**src/rtl/usb_rx_ctrl.sv**
```systemverilog
// usb_rx_ctrl
//   Receive-side sequencer between the USB receiver and the AHB data buffer.
//   Moves payload bytes from the receiver FIFO into the data buffer, counts
//   them against MAX_PKT, classifies the finished packet from its PID and
//   keeps sticky status for the AHB slave. After any error the receiver FIFO
//   is flushed.
// Ports
//   clk, rst            clock (rising edge), asynchronous active-high reset
//   rcving, r_error     receiver packet-in-progress and error indications
//   empty, r_data       receiver FIFO status and read-ahead head byte
//   pid                 PID of the current packet
//   r_enable            receiver FIFO pop
//   buf_full            data buffer back-pressure
//   buf_wr, buf_wdata   data buffer write strobe and data
//   status_clear        clears sticky status while idle
//   byte_count          payload bytes stored for the current/last packet
//   rx_packet           0 none, 1 OUT, 2 IN, 3 DATA, 4 ACK, 5 NAK
//   rx_data_ready       sticky: DATA packet with payload stored
//   rx_transfer_active  packet being received or drained
//   rx_error            sticky error flag
//   pkt_done            one-cycle pulse at packet end
module usb_rx_ctrl #(
    parameter int MAX_PKT = 64,
    parameter int CNT_W   = 7
) (
    input  logic             clk,
    input  logic             rst,
    input  logic             rcving,
    input  logic             r_error,
    input  logic             empty,
    input  logic [7:0]       r_data,
    input  logic [3:0]       pid,
    output logic             r_enable,
    input  logic             buf_full,
    output logic             buf_wr,
    output logic [7:0]       buf_wdata,
    input  logic             status_clear,
    output logic [CNT_W-1:0] byte_count,
    output logic [2:0]       rx_packet,
    output logic             rx_data_ready,
    output logic             rx_transfer_active,
    output logic             rx_error,
    output logic             pkt_done
);

    typedef enum logic [2:0] {IDLE, ACTIVE, DRAIN, DONE, ERROR} state_t;

    state_t           state, state_nx;
    logic [CNT_W-1:0] byte_count_nx;
    logic [2:0]       rx_packet_nx;
    logic             rx_data_ready_nx;
    logic             rx_error_nx;
    logic [2:0]       code;
    logic             eligible;
    logic             at_max;

    always_comb begin
        case (pid)
            4'b0001:          code = 3'd1;
            4'b1001:          code = 3'd2;
            4'b0011, 4'b1011: code = 3'd3;
            4'b0010:          code = 3'd4;
            4'b1010:          code = 3'd5;
            default:          code = 3'd0;
        endcase
    end

    assign eligible = !empty && !buf_full;
    assign at_max   = (byte_count == CNT_W'(MAX_PKT));

    always_ff @(posedge clk or posedge rst) begin
        if (rst) begin
            state         <= IDLE;
            byte_count    <= '0;
            rx_packet     <= '0;
            rx_data_ready <= 1'b0;
            rx_error      <= 1'b0;
        end else begin
            state         <= state_nx;
            byte_count    <= byte_count_nx;
            rx_packet     <= rx_packet_nx;
            rx_data_ready <= rx_data_ready_nx;
            rx_error      <= rx_error_nx;
        end
    end

    always_comb begin
        state_nx         = state;
        byte_count_nx    = byte_count;
        rx_packet_nx     = rx_packet;
        rx_data_ready_nx = rx_data_ready;
        rx_error_nx      = rx_error;
        r_enable         = 1'b0;
        buf_wr           = 1'b0;
        pkt_done         = 1'b0;
        case (state)
            IDLE: begin
                // A packet start takes priority over status_clear.
                if (rcving) begin
                    state_nx         = ACTIVE;
                    byte_count_nx    = '0;
                    rx_packet_nx     = '0;
                    rx_data_ready_nx = 1'b0;
                    rx_error_nx      = 1'b0;
                end else if (status_clear) begin
                    rx_packet_nx     = '0;
                    rx_data_ready_nx = 1'b0;
                    rx_error_nx      = 1'b0;
                end
            end
            ACTIVE, DRAIN: begin
                if (r_error) begin
                    state_nx = ERROR;
                end else if (eligible && at_max) begin
                    // A byte beyond MAX_PKT is never written; ERROR flushes it.
                    state_nx = ERROR;
                end else begin
                    if (eligible) begin
                        r_enable      = 1'b1;
                        buf_wr        = 1'b1;
                        byte_count_nx = byte_count + 1'b1;
                    end
                    if (state == ACTIVE && !rcving) begin
                        state_nx = DRAIN;
                    end else if (state == DRAIN && empty) begin
                        state_nx = DONE;
                    end
                end
            end
            DONE: begin
                pkt_done = 1'b1;
                state_nx = IDLE;
                if (code == 3'd0 || (code != 3'd3 && byte_count != '0)) begin
                    rx_error_nx      = 1'b1;
                    rx_packet_nx     = '0;
                    rx_data_ready_nx = 1'b0;
                end else begin
                    rx_packet_nx     = code;
                    rx_data_ready_nx = (code == 3'd3) && (byte_count != '0);
                end
            end
            ERROR: begin
                rx_error_nx = 1'b1;
                r_enable    = !empty;
                if (!rcving && empty) begin
                    pkt_done = 1'b1;
                    state_nx = IDLE;
                end
            end
            default: state_nx = IDLE;
        endcase
    end

    assign buf_wdata          = buf_wr ? r_data : '0;
    assign rx_transfer_active = (state == ACTIVE) || (state == DRAIN) || (state == ERROR);

endmodule

```
**config.mk**
```make
export PLATFORM = asap7
export DESIGN_NAME = usb_rx_ctrl
export DESIGN_NICKNAME = d
export VERILOG_FILES = /design/src/rtl/usb_rx_ctrl.sv
export SDC_FILE = /design/constraint.sdc
export NUM_CORES = 1
export LEC_CHECK = 0
export ABC_AREA = 1
export BUFFER_PORTS_ARGS = -buffer_cell BUFx2_ASAP7_75t_R
export CAP_MARGIN = 10
export CORE_ASPECT_RATIO = 0.75
export CORE_MARGIN = 1
export CORE_UTILIZATION = 57
export CORNER = TC
export CTS_CLUSTER_DIAMETER = 40
export DETAILED_ROUTE_END_ITERATION = 6
export PLACE_DENSITY_LB_ADDON = 0.08
export SLEW_MARGIN = 20
export SYNTH_ARGS = -nofsm -noshare
export SYNTH_HDL_FRONTEND = slang
export SYNTH_SLANG_ARGS = --single-unit
export TNS_END_PERCENT = 30
```
**constraint.sdc**
```tcl
# times in ps, capacitances in fF
create_clock -name clk -period 700 [get_ports clk]
set_input_delay 35 -clock clk [delete_from_list [all_inputs] [get_ports clk]]
set_output_delay 35 -clock clk [all_outputs]
set_load 1 [all_outputs]
```
* Word level (Yosys, flattened, before mapping)
Cells that the tools add are included.
** Storage, ports and cells
- Word-level logic and storage cells :: 83
- Output and inout port bits :: 24
- Bits in registers :: 15
- Input port bits :: 19
** Cells by class
- Mux-type cells :: 31
- Add/subtract/negate cells :: 1
- Reductions and logical operators :: 25
- Equality and inequality tests :: 21
** Operator list (number)
- $mux W7 :: 4
- $mux W3 :: 9
- $pmux W3 S5 :: 1
- $pmux W7 S2 :: 1
- $eq A4 B4 Y1 const B :: 3
- $ne A2 B2 Y1 const B :: 6
- $eq A3 B2 Y1 const B :: 3
- $mux W1 :: 9
- $pmux W3 S3 :: 1
- $eq A4 B2 Y1 const B :: 2
- $mux W8 :: 1
- $add A7 B1 Y7 const B :: 1
- $eq A7 B7 Y1 const B :: 1
- $logic_and A1 B1 Y1 :: 7
- $reduce_bool A7 Y1 :: 1
- $logic_not A3 Y1 :: 2
- $pmux W1 S2 :: 3
- $pmux W3 S2 :: 1
- $reduce_and A3 Y1 :: 2
- $ne A5 B5 Y1 const B :: 1
- $reduce_and A5 Y1 :: 1
- $eq A4 B1 Y1 const B :: 1
- $reduce_bool A2 Y1 :: 2
- $reduce_or A2 Y1 :: 2
- 9 further kinds :: 13

* Depth between registers and ports, before layout
Gate-level depths: netlist of the first run.
- Depth in word-level cells :: 8
- Gate-level depth with buffers :: 9
- Mapped depth without buffers :: 8

* Worst setup path before layout of the first run
Ideal clock, no wire load.
- Path type :: register to register
- Start :: reg state[1]
- End :: reg byte_count[0]
- Path buffers :: 0
- Library setup time :: 23.4 ps
- Required time :: 676.6 ps
- Slack :: 445.4 ps
- Arrival :: 231.2 ps
- Cell stages (with the launch flop) :: 9
- Clock period less this slack :: 254.6 ps
- Cells stage by stage :: DFFASRHQNx1 -> INVx2 -> NAND3x1 -> AND2x6 -> INVx5 -> NAND2x2 -> OAI21x1 -> NAND2x1 -> NAND2x1
** Between the ends
- Longest elaborated chain between the ends :: 4
- Elaborated cells on any way between the ends :: 11
** RTL lines
- start: declaration :: RTL line 48 : state_t state, state_nx;
- start signal: assignment :: RTL line 79 : state <= state_nx;
- $eq A3 B1 Y1 or $eq A3 B2 Y1 (tied branches) :: RTL line 96 : case (state)
- $reduce_or A2 Y1 :: RTL line 96
- $ne A2 B2 Y1 (no source line) or $reduce_bool A2 Y1 (tied branches)
- $reduce_and A5 Y1 (no source line)
- end signal: assignment :: RTL line 80 : byte_count <= byte_count_nx;
- end: declaration :: RTL line 38 : output logic [CNT_W-1:0] byte_count,
Several ways; a longest one is shown, not always the timed one.
A chain may end at the register's enable or synchronous reset.

* Worst setup path after layout of the first run
- Start :: reg state[2]
- End :: out r_enable
** Between the ends
- Longest elaborated chain between the ends :: 3
- Elaborated cells on any way between the ends :: 5
** RTL lines
- $eq A3 B1 Y1 or $eq A3 B2 Y1 (tied branches) :: RTL line 96
- $reduce_or A2 Y1 :: RTL line 96
- $pmux W1 S2 * :: RTL line 96
- end: declaration :: RTL line 33 : output logic r_enable,
Mark *: on every way between the ends. The rest lies on a longest branch, timed or not.

==> impl_results.md, run 1 <==
* # setup viols final at 0
* Max cap viols at 0
* CTS root buffer: BUFx2
* Wirelength per Cell at 1.47 microns
* Post-cts resize count at 0
* First-pass GRT wire length at 630 microns
* Mean Syn Cell Area at 0.118 sq um
* Synthesis Warnings at 1
* Power Dens Cells at 6100 nW/um^2
* Slew headroom at 0.594
* Post-Place Setup Slack at 405 ps
* I/O pins at 43
* Die Width at 8.69 microns
* CP Cell Sequence: NAND3x1 > AND2x6 > INVx5 > NAND2x2 > NOR2x1 > AO21x1 > BUFx2
* Die span in y at 7.02 microns
* # hold bufs at CTS at 0
* Worst vdd ir at 1.79 mV
* Final Wtd Congestion at 0.524
* Hold WS at 13.7 ps
* Post-CTS setup buffers at 0
* CTS clk-pin slew, worst paths at 29 ps
* M4 WL at 48 microns
* # DRC at 0
* CP arrival at 300 ps
* Yosys cell types at 26
* Required @ worst endpoint at 665 ps
* Tmin final at 335 ps
* Initial Util at 0.593
* Via/cell ratio at 5.97
* Final net count at 239
* Fmax at 2990 MHz
* Final hold vios at 0
* Insertion delay to the later sink of the worst-skew pair at 44 ps
* Total Wirelength at 374 microns
* Seq/Total Area, Yosys at 0.297
* Layout cell share with drive strength beyond 1 at 0.297
* Vias post-DR at 1523
* M2 wire length at 143 microns
* Commonest non-fill, non-tap cell in the layout: BUFx2
* Vias in the first global route at 1442
* Leakage Power at 18.0 nW
* Bufs on Longest Clock Path at 2
* M3 wire len at 171 microns
* CTS tree: done
* Synth top area cells: DFFASRHQNx1 30%, NAND2x1 14%, NOR2x1 7.8%
* Final ANT Viol Nets at 0
* RSZ-0062 raised after global routing: false
* Total gr overflow at 0
* Status: finished, final reports clean
* Critical Path Fanout Max at 7
* Kind of critical path: flip-flop to output port
* Final core utilization at 0.737
* Final slew viol count at 0
* Drt initial violations at 23
* Die area at 61.0 sq um
* Commonest non-fill, non-tap cells in the layout: 45 x BUFx2, 31 x NAND2x1, 28 x INVx1
* Clk sinks at 15
* Top cell type's share of synthesized area at 0.297
* Final total power at 0.145 mW
* Pre-Repair DR Iteration Count at 2
* HP Class: input port to flip-flop
* H-tree levels at 1
* Worst path slowest cell: DFFASRHQNx1
* Ant diodes at 0
* Sum of negative setup slack at 0 ps
* Yosys reg bits at 15
* Area grow syn2layout at 24.1%
* Setup ws final at 365 ps
* Slowest stage delay, CP at 92 ps
* Total track usage at 0.0787
* FP Rows at 18
* Worst reg2reg path depth at 6
* CTS Buf Count at 3
* Fin crit share at 0.478
* Worst hold path depth at 3
* Setup crit start kind: flip-flop
* Worst-Margin Slew at 130 ps
* Core footprint at 32.3 sq um
* Pin count of the biggest net entering global routing at 16
* Worst Clk Skew at 3.75 ps
* Syn Inst Count at 163
* Yosys top cell by area: DFFASRHQNx1
* Synthesized cell area at 19.2 sq um
* # port buffers at 42
* Setup crit end kind: output port
* Detailed placer's ending HPWL at 315 microns
[synthesized netlist by cell type]
cell	instances
AND3x1	14
TIEHIx1	1
BUFx3	1
AO21x1	10
AND2x2	2
NAND2x2	3
OA21x2	2
XOR2x2	1
AND2x6	1
AOI21x1	8
NOR2x2	2
OA22x2	1
INVx2	4
OAI21x1	5
NOR2x1	17
INVx5	2
NOR3x1	1
NAND3x1	5
OR3x1	1
BUFx6f	3
INVx1	28
NAND3x2	1
OAI22x1	1
AO32x1	3
NAND2x1	31
DFFASRHQNx1	15
[sequential cells by signal (all words and copies together), names as in the netlist]
| name | flops |
|---|---|
| state | 3 |
| byte_count | 7 |
| rx_error | 1 |
| rx_data_ready | 1 |
| rx_packet | 3 |
[per-stage QoR]
step	cells	instance area (sq um)
final	255	23.8
after global routing	255	23.8
after CTS	255	23.8
after detailed placement	251	23.4
after global placement	251	23.4
after floorplan	177	19.8
[layout make-up]
class                           instances  area [sq um]
Tie cell                               15         0.656
Clock buffer                            4         0.423
Multi-Input combinational cell        109          11.2
Inverter                               34          1.66
Tap cell                               36          1.05
Sequential cell                        15          5.69
Fill cell                             185          8.50
Timing Repair Buffer                   42          3.06
[final timing paths]
check,to,slack (ps),start
min reg2reg,rx_error$_DFFE_PP0P_,57,rx_error$_DFFE_PP0P_
min,rx_packet[2]$_DFFE_PP0P_,14,pid[2]
min in group asynchronous,byte_count[3]$_DFFE_PP0P_,16,rst
max,r_enable,365,state[2]$_DFFE_PP0P_
max in group asynchronous,byte_count[4]$_DFFE_PP0P_,656,rst
max reg2reg,byte_count[3]$_DFFE_PP0P_,403,state[2]$_DFFE_PP0P_
[power breakdown]
| part | internal (mW) | switching, mW | leakage [nW] | total, mW |
|---|---|---|---|---|
| combinational | 0.0335 | 0.0558 | 15.2 | 0.0893 |
| clock | 0.0104 | 0.00840 | 0.512 | 0.0188 |
| sequential | 0.0277 | 0.00931 | 2.26 | 0.0370 |
[worst max-delay path, delay by kind of cell, from the launching register on]
| kind | cells | cell delay [ps] |
|---|---|---|
| AOI/OAI and AO/OA | 1 | 25 |
| buffers and inverters | 2 | 33 |
| DFF | 1 | 92 |
| and+or+nand+nor | 4 | 104 |
[routing by layer]
layer  vias up  part of all wire  GRT usage
M4          16              0.13     0.0528
M2         807              0.38      0.163
M5           0             0.027     0.0172
M3          95              0.46      0.154
M7           -                 0          0
M1         605                 -          -
M6           0                 0          0
[cell families after synthesis]
logic type	after synthesis	share of synthesized area
AO/OA/AOI/OAI	30	0.169
XOR/XNOR	1	0.00837
buffers and inverters	38	0.114
flip-flops	15	0.297
other	1	0.00228
AND/OR/NAND/NOR	78	0.409
Note: power is estimated with default switching activity, not from simulation.
==> run 2, diff against run 1 <==
--- a/config.mk
+++ b/config.mk
@@ -10,7 +10,7 @@
 export CAP_MARGIN = 10
 export CORE_ASPECT_RATIO = 0.75
 export CORE_MARGIN = 1
-export CORE_UTILIZATION = 57
+export CORE_UTILIZATION = 48
 export CORNER = TC
 export CTS_CLUSTER_DIAMETER = 40
 export DETAILED_ROUTE_END_ITERATION = 6
==> constraint.sdc (replaced) <==
# times in ps, capacitances in fF
create_clock -name clk -period 290 [get_ports clk]
set_input_delay 14.5 -clock clk [delete_from_list [all_inputs] [get_ports clk]]
set_output_delay 14.5 -clock clk [all_outputs]
set_load 1 [all_outputs]
==> impl_results.md, run 2 (synthesis gave the netlist of run 1 again) <==
* Status: finished with violations
* Failing checks: negative setup slack
* Hold WS at 6.02 ps (-7.66 ps)
* Fillers at 205 (+11%)
* Tmin final at 295 ps
* Final net count at 271 (+13%)
* Worst path slowest cell: DFFASRHQNx1
* Required @ worst endpoint at 276 ps (-390 ps)
* Setup crit start kind: flip-flop
* Area grow syn2layout at 41.0%
* Power Dens Cells at 16200 nW/um^2 (+170%)
* RSZ-0062 raised after global routing: true
* Kind of critical path: flip-flop to output port
* Slew headroom at 0.576 (-0.0178)
* Detailed placer's ending HPWL at 338 microns (+7.5%)
* Fin crit share at 1.02
* Layout cell share with drive strength beyond 1 at 0.390 (+0.0936)
* Final Non-Filler Cells at 289 (+13%)
* Core footprint at 37.1 sq um (+15%)
* Total track usage at 0.0803 (+0.00156)
* Setup crit end kind: output port
* Total Wirelength at 445 microns (+19%)
* Commonest non-fill, non-tap cells in the layout: 39 x BUFx2, 33 x BUFx3, 31 x NAND2x1
* Pin count of the biggest net entering global routing at 16 (unchanged)
* Fmax at 3390 MHz
* Pre-Repair DR Iteration Count at 2 (unchanged)
* Worst vdd ir at 5.58 mV (+210%)
* Max cap viols at 0 (unchanged)
* CTS Buf Count at 3 (unchanged)
* Final Instance Area at 27.0 sq um (+14%)
* Slowest stage delay, CP at 82 ps (-10 ps)
* Bufs on Longest Clock Path at 2 (unchanged)
* Clk sinks at 15 (unchanged)
* Via/cell ratio at 5.91 (-1.0%)
* # port buffers at 42 (unchanged)
* Largest regs: byte_count: 7 flops, rx_packet: 3 flops, state: 3 flops
* FP Rows at 19 (+1)
* Final ANT Viol Nets at 0 (unchanged)
* CTS tree: done
* Top cell family by delay on the critical path: simple AND/OR/NAND/NOR gates
* Final core utilization at 0.728 (-0.00887)
* Vias in the first global route at 1623 (+13%)
* HP Class: input port to flip-flop
* Worst-Margin Slew at 136 ps (+5.68 ps)
* Placed insts at 258 (+2.8%)
* I/O pins at 43 (unchanged)
* Worst Clk Skew at 3.55 ps (-0.195 ps)
* Setup ws final at -4.99 ps (-370 ps)
* Insertion delay to the later sink of the worst-skew pair at 44 ps (about the same)
* H-tree levels at 1 (unchanged)
* Largest register by flop count: byte_count
* Final hold vios at 0 (unchanged)
* Final slew viol count at 0 (unchanged)
* Critical Path Fanout Max at 3 (-4)
* Post-Place Setup Slack at 9.49 ps (-395 ps)
* Initial Util at 0.516 (-0.0774)
* Placed Area at 23.9 sq um (+2.1%)
* Leakage Power at 23.7 nW (+32%)
* Drt initial violations at 11 (-52%)
* First-pass GRT wire length at 729 microns (+16%)
* CP arrival at 280 ps (-19 ps)
* Max FFs per register at 7 (unchanged)
* Final Wtd Congestion at 0.539 (+2.8%)
* Ant diodes at 0 (unchanged)
* Total gr overflow at 0 (unchanged)
* CP Cell Sequence: INVx2 > NAND3x1 > AND2x6 > INVx6 > NAND2x2 > NOR2x1 > AO21x1 > BUFx3
* Commonest non-fill, non-tap cell in the layout: BUFx2
* CTS root buffer: BUFx2
* Worst Path Buf+Inv at 3 (+1)
* # setup viols final at 9 (+9)
* Wirelength per Cell at 1.54 microns (+5.0%)
* CTS clk-pin slew, worst paths at 29 ps (about the same)
* # DRC at 0 (unchanged)
* Die area at 69.4 sq um (+14%)
* Die Width at 9.29 microns (+6.9%)
* Vias post-DR at 1708 (+12%)
* Die span in y at 7.47 microns (+6.4%)
run 2: changes by cell type in the layout (fill, tap and decap cells not counted), sizes merged:
cell  previous run  this run
BUF             46        78
run 2: repair_timing:
item | CTS | global route
hold buffers | 3 | 1
gates cloned | 0 | 1
setup buffers | 18 | 4
setup endpoints to repair | 10 | 18
pin swaps | 2 | 2
endpoints found under the hold margin | 13 | 1
resized for setup | 4 | 13
run 2: worst paths after layout:
path | slack [ps] | startpoint | to | cells past startpoint
setup / recovery | -5 | state[1]$_DFFE_PP0P_ | r_enable | 8
hold / removal | 6 | pid[0] | rx_packet[2]$_DFFE_PP0P_ | 4
setup reg to reg | 11 | state[1]$_DFFE_PP0P_ | state[1]$_DFFE_PP0P_ | 8
hold reg to reg | 57 | rx_packet[2]$_DFFE_PP0P_ | rx_packet[2]$_DFFE_PP0P_ | 1
max in group asynchronous | 247 | rst | byte_count[4]$_DFFE_PP0P_ | 3
min in group asynchronous | 13 | rst | byte_count[2]$_DFFE_PP0P_ | 3
run 2: final cells by class:
class / instances / area (sq um) / area share
multi-input combinational: 109 / 11.3 / 0.417
timing repair buffer: 74 / 6.21 / 0.230
sequential: 15 / 5.69 / 0.210
inverter: 34 / 1.68 / 0.0621
tap: 38 / 1.11 / 0.0410
tie: 15 / 0.656 / 0.0243
clock buffer: 4 / 0.423 / 0.0157
run 2: report_power, final:
part | switching [mW] | internal, mW | total (mW)
combinational | 0.162 | 0.147 | 0.309
clock | 0.0206 | 0.0250 | 0.0456
sequential | 0.0166 | 0.0668 | 0.0833
total | 0.199 | 0.239 | 0.438
run 2: through the flow:
stage	total power [mW]	setup TNS, ps
2_1_floorplan	0.270	0
3_3_place_gp	0.311	0
3_5_place_dp	0.315	0
4_1_cts	0.414	-0.795
5_1_grt	0.453	-89.3
6_report	0.438	-17.6
run 2: layer usage:
layer	wire length [microns]	vias up	track usage
M7	0	-	0
M6	0	0	0
M5	10	0	0.0164
M4	59	16	0.0486
M3	217	108	0.163
M2	158	915	0.164
M1	-	669	-
run 2: tightest hold or removal path: cells and delay by family:
family	cells	cell delay [ps]
and+or+nand+nor	1	15
AOI/OAI and AO/OA	1	8
buffers and inverters	2	32
==> run 3, diff against run 2 <==
--- a/config.mk
+++ b/config.mk
@@ -9,9 +9,10 @@
 export BUFFER_PORTS_ARGS = -buffer_cell BUFx2_ASAP7_75t_R
 export CAP_MARGIN = 10
 export CORE_ASPECT_RATIO = 0.75
-export CORE_MARGIN = 1
-export CORE_UTILIZATION = 48
+export CORE_MARGIN = 1.5
+export CORE_UTILIZATION = 54
 export CORNER = TC
+export CTS_BUF_LIST = BUFx4_ASAP7_75t_R BUFx8_ASAP7_75t_R
 export CTS_CLUSTER_DIAMETER = 40
 export DETAILED_ROUTE_END_ITERATION = 6
 export PLACE_DENSITY_LB_ADDON = 0.08
==> constraint.sdc (replaced) <==
# times in ps, capacitances in fF
create_clock -name clk -period 310 [get_ports clk]
set_input_delay 15.5 -clock clk [delete_from_list [all_inputs] [get_ports clk]]
set_output_delay 15.5 -clock clk [all_outputs]
set_load 1 [all_outputs]
==> impl_results.md, run 3 (synthesis gave the netlist of run 1 again) <==
* Final total power at 0.339 mW (-23%)
* Worst vdd ir at 4.70 mV (-16%)
* CP arrival at 289 ps (+8 ps)
* Clk sinks at 15 (unchanged)
* HP Class: input port to flip-flop
* Bufs on Longest Clock Path at 2 (unchanged)
* Worst setup path startpoint: state[1]$_DFFE_PP0P_
* Fin crit share at 0.982
* RSZ-0062 raised after global routing: true
* # port buffers at 42 (unchanged)
* Status: finished, final reports clean
* Final ANT Viol Nets at 0 (unchanged)
* Detailed placer's ending HPWL at 348 microns (+2.9%)
* Area grow syn2layout at 29.8%
* Reg2reg end: byte_count[2]$_DFFE_PP0P_
* Setup crit end: r_enable
* # setup viols final at 0 (-9)
* Wirelength per Cell at 1.56 microns (+1.1%)
* Drt initial violations at 14 (+3)
* CTS tree: done
* # DRC at 0 (unchanged)
* Ant diodes at 0 (unchanged)
* Total gr overflow at 0 (unchanged)
* Final slew viol count at 0 (unchanged)
* Die Width at 9.88 microns (+6.3%)
* CTS clk-pin slew, worst paths at 20 ps (-9 ps)
* Required @ worst endpoint at 295 ps (+19 ps)
* Commonest non-fill, non-tap cell in the layout: BUFx2
* Post-cts resize count at 0 (-4)
* Die span in y at 8.16 microns (+9.2%)
* Largest register by flop count: byte_count
* Worst Clk Skew at 2.11 ps (-1.44 ps)
* Insertion delay to the later sink of the worst-skew pair at 50 ps (+6 ps)
* Slew headroom at 0.578 (+0.00202)
* Die area at 80.6 sq um (+16%)
* Initial Util at 0.575 (+0.0587)
* Commonest non-fill, non-tap cells in the layout: 46 x BUFx2, 31 x NAND2x1, 28 x INVx1
* Vias post-DR at 1540 (-9.8%)
* Largest regs: byte_count: 7 flops, rx_packet: 3 flops, state: 3 flops
* Worst-Margin Slew at 135 ps (-0.646 ps)
* Final Wtd Congestion at 0.569 (+5.6%)
* Core footprint at 33.3 sq um (-10%)
* Layout cell share with drive strength beyond 1 at 0.336 (-0.0542)
* FP Rows at 18 (-1)
* Fmax at 3280 MHz
* Power Dens Cells at 13600 nW/um^2 (-16%)
* Tmin final at 304 ps
* I/O pins at 43 (unchanged)
* Max FFs per register at 7 (unchanged)
* Via/cell ratio at 5.75 (-2.8%)
* Pin count of the biggest net entering global routing at 16 (unchanged)
* Pre-Repair DR Iteration Count at 4 (+2)
* R2r startpoint: state[1]$_DFFE_PP0P_
* Max cap viols at 0 (unchanged)
* First-pass GRT wire length at 687 microns (-5.8%)
* Leakage Power at 19.8 nW (-16%)
* Critical Path Fanout Max at 7 (+4)
* Final hold vios at 0 (unchanged)
* Total track usage at 0.0648 (-0.0155)
* H-tree levels at 1 (unchanged)
* Vias in the first global route at 1512 (-6.8%)
* Worst reg2reg path depth at 7 (-1)
* Hold WS at 4.26 ps (-1.75 ps)
* CTS root buffer: BUFx4
* Final net count at 252 (-7.0%)
* Kind of critical path: flip-flop to output port
* CTS Buf Count at 3 (unchanged)
* Reg-to-reg setup timing slack at 25 ps (+15 ps)
* Sum of negative setup slack at 0 ps (+17.6 ps)
* Setup crit end kind: output port
* Setup crit start kind: flip-flop
* Total Wirelength at 417 microns (-6.3%)
run 3: critical path, stage by stage, from the launching register on:
cell and delay [ps]:
DFFASRHQNx1 81, INVx2 17, NAND3x1 19, AND2x6 34, INVx5 12, NAND2x2 15, NOR2x1 15, AO21x1 24
BUFx2 20
run 3: cell type report:
cell class | count | area (sq um)
multi-input cells | 109 | 11.2
fillers | 180 | 8.47
flip-flops and latches | 15 | 5.69
repair buffers | 55 | 4.20
inverters | 34 | 1.66
well taps | 36 | 1.05
tie cells | 15 | 0.656
clock buffers | 3 | 0.306
clock inverters | 1 | 0.0583
run 3: stage by stage:
step | util | setup WS (ps) | std cells | instance area [sq um]
3_3_place_gp | 0.703 | 34.7 | 252 | 23.4
3_5_place_dp | 0.703 | 27.6 | 252 | 23.4
5_1_grt | 0.746 | -5.36 | 268 | 24.9
4_1_cts | 0.746 | 0.387 | 268 | 24.9
2_1_floorplan | - | 55.4 | 177 | 19.8
6_report | 0.746 | 5.52 | 268 | 24.9
run 3: routing by layer:
| layer | global-route usage | wire length [microns] | share of wire | up-vias |
|---|---|---|---|---|
| M6 | 0 | 0 | 0 | 0 |
| M7 | 0 | 0 | 0 | - |
| M4 | 0.0443 | 58 | 0.14 | 16 |
| M2 | 0.129 | 148 | 0.35 | 795 |
| M5 | 0.00938 | 10 | 0.024 | 0 |
| M1 | - | - | - | 631 |
| M3 | 0.133 | 200 | 0.48 | 98 |
run 3: worst min path at each step:
| stage | depth (start not counted) | slack (ps) | startpoint | end |
|---|---|---|---|---|
| final | 4 | 4 | pid[0] | rx_packet[2]$_DFFE_PP0P_ |
| after global routing | 4 | 5 | pid[0] | rx_packet[2]$_DFFE_PP0P_ |
| after CTS | 4 | 4 | pid[0] | rx_packet[2]$_DFFE_PP0P_ |
| after detailed placement | 3 | 45 | pid[2] | rx_packet[2]$_DFFE_PP0P_ |
| after global placement | 3 | 45 | pid[2] | rx_packet[2]$_DFFE_PP0P_ |
| after floorplan | 1 | 25 | rst | byte_count[0]$_DFFE_PP0P_ |
run 3: timing repair:
| action | in CTS | in global routing |
|---|---|---|
| setup buffers | 8 | 1 |
| endpoints found under the hold margin | 17 | 0 |
| hold buffers | 4 | 0 |
| gates cloned | 0 | 0 |
| setup endpoints to repair | 9 | 9 |
run 3: where the power goes:
group	leakage [nW]	internal, mW	total, mW	switching, mW
Sequential	2.26	0.0626	0.0764	0.0137
Combinational	17.1	0.0892	0.225	0.136
Clock	0.409	0.0183	0.0376	0.0193
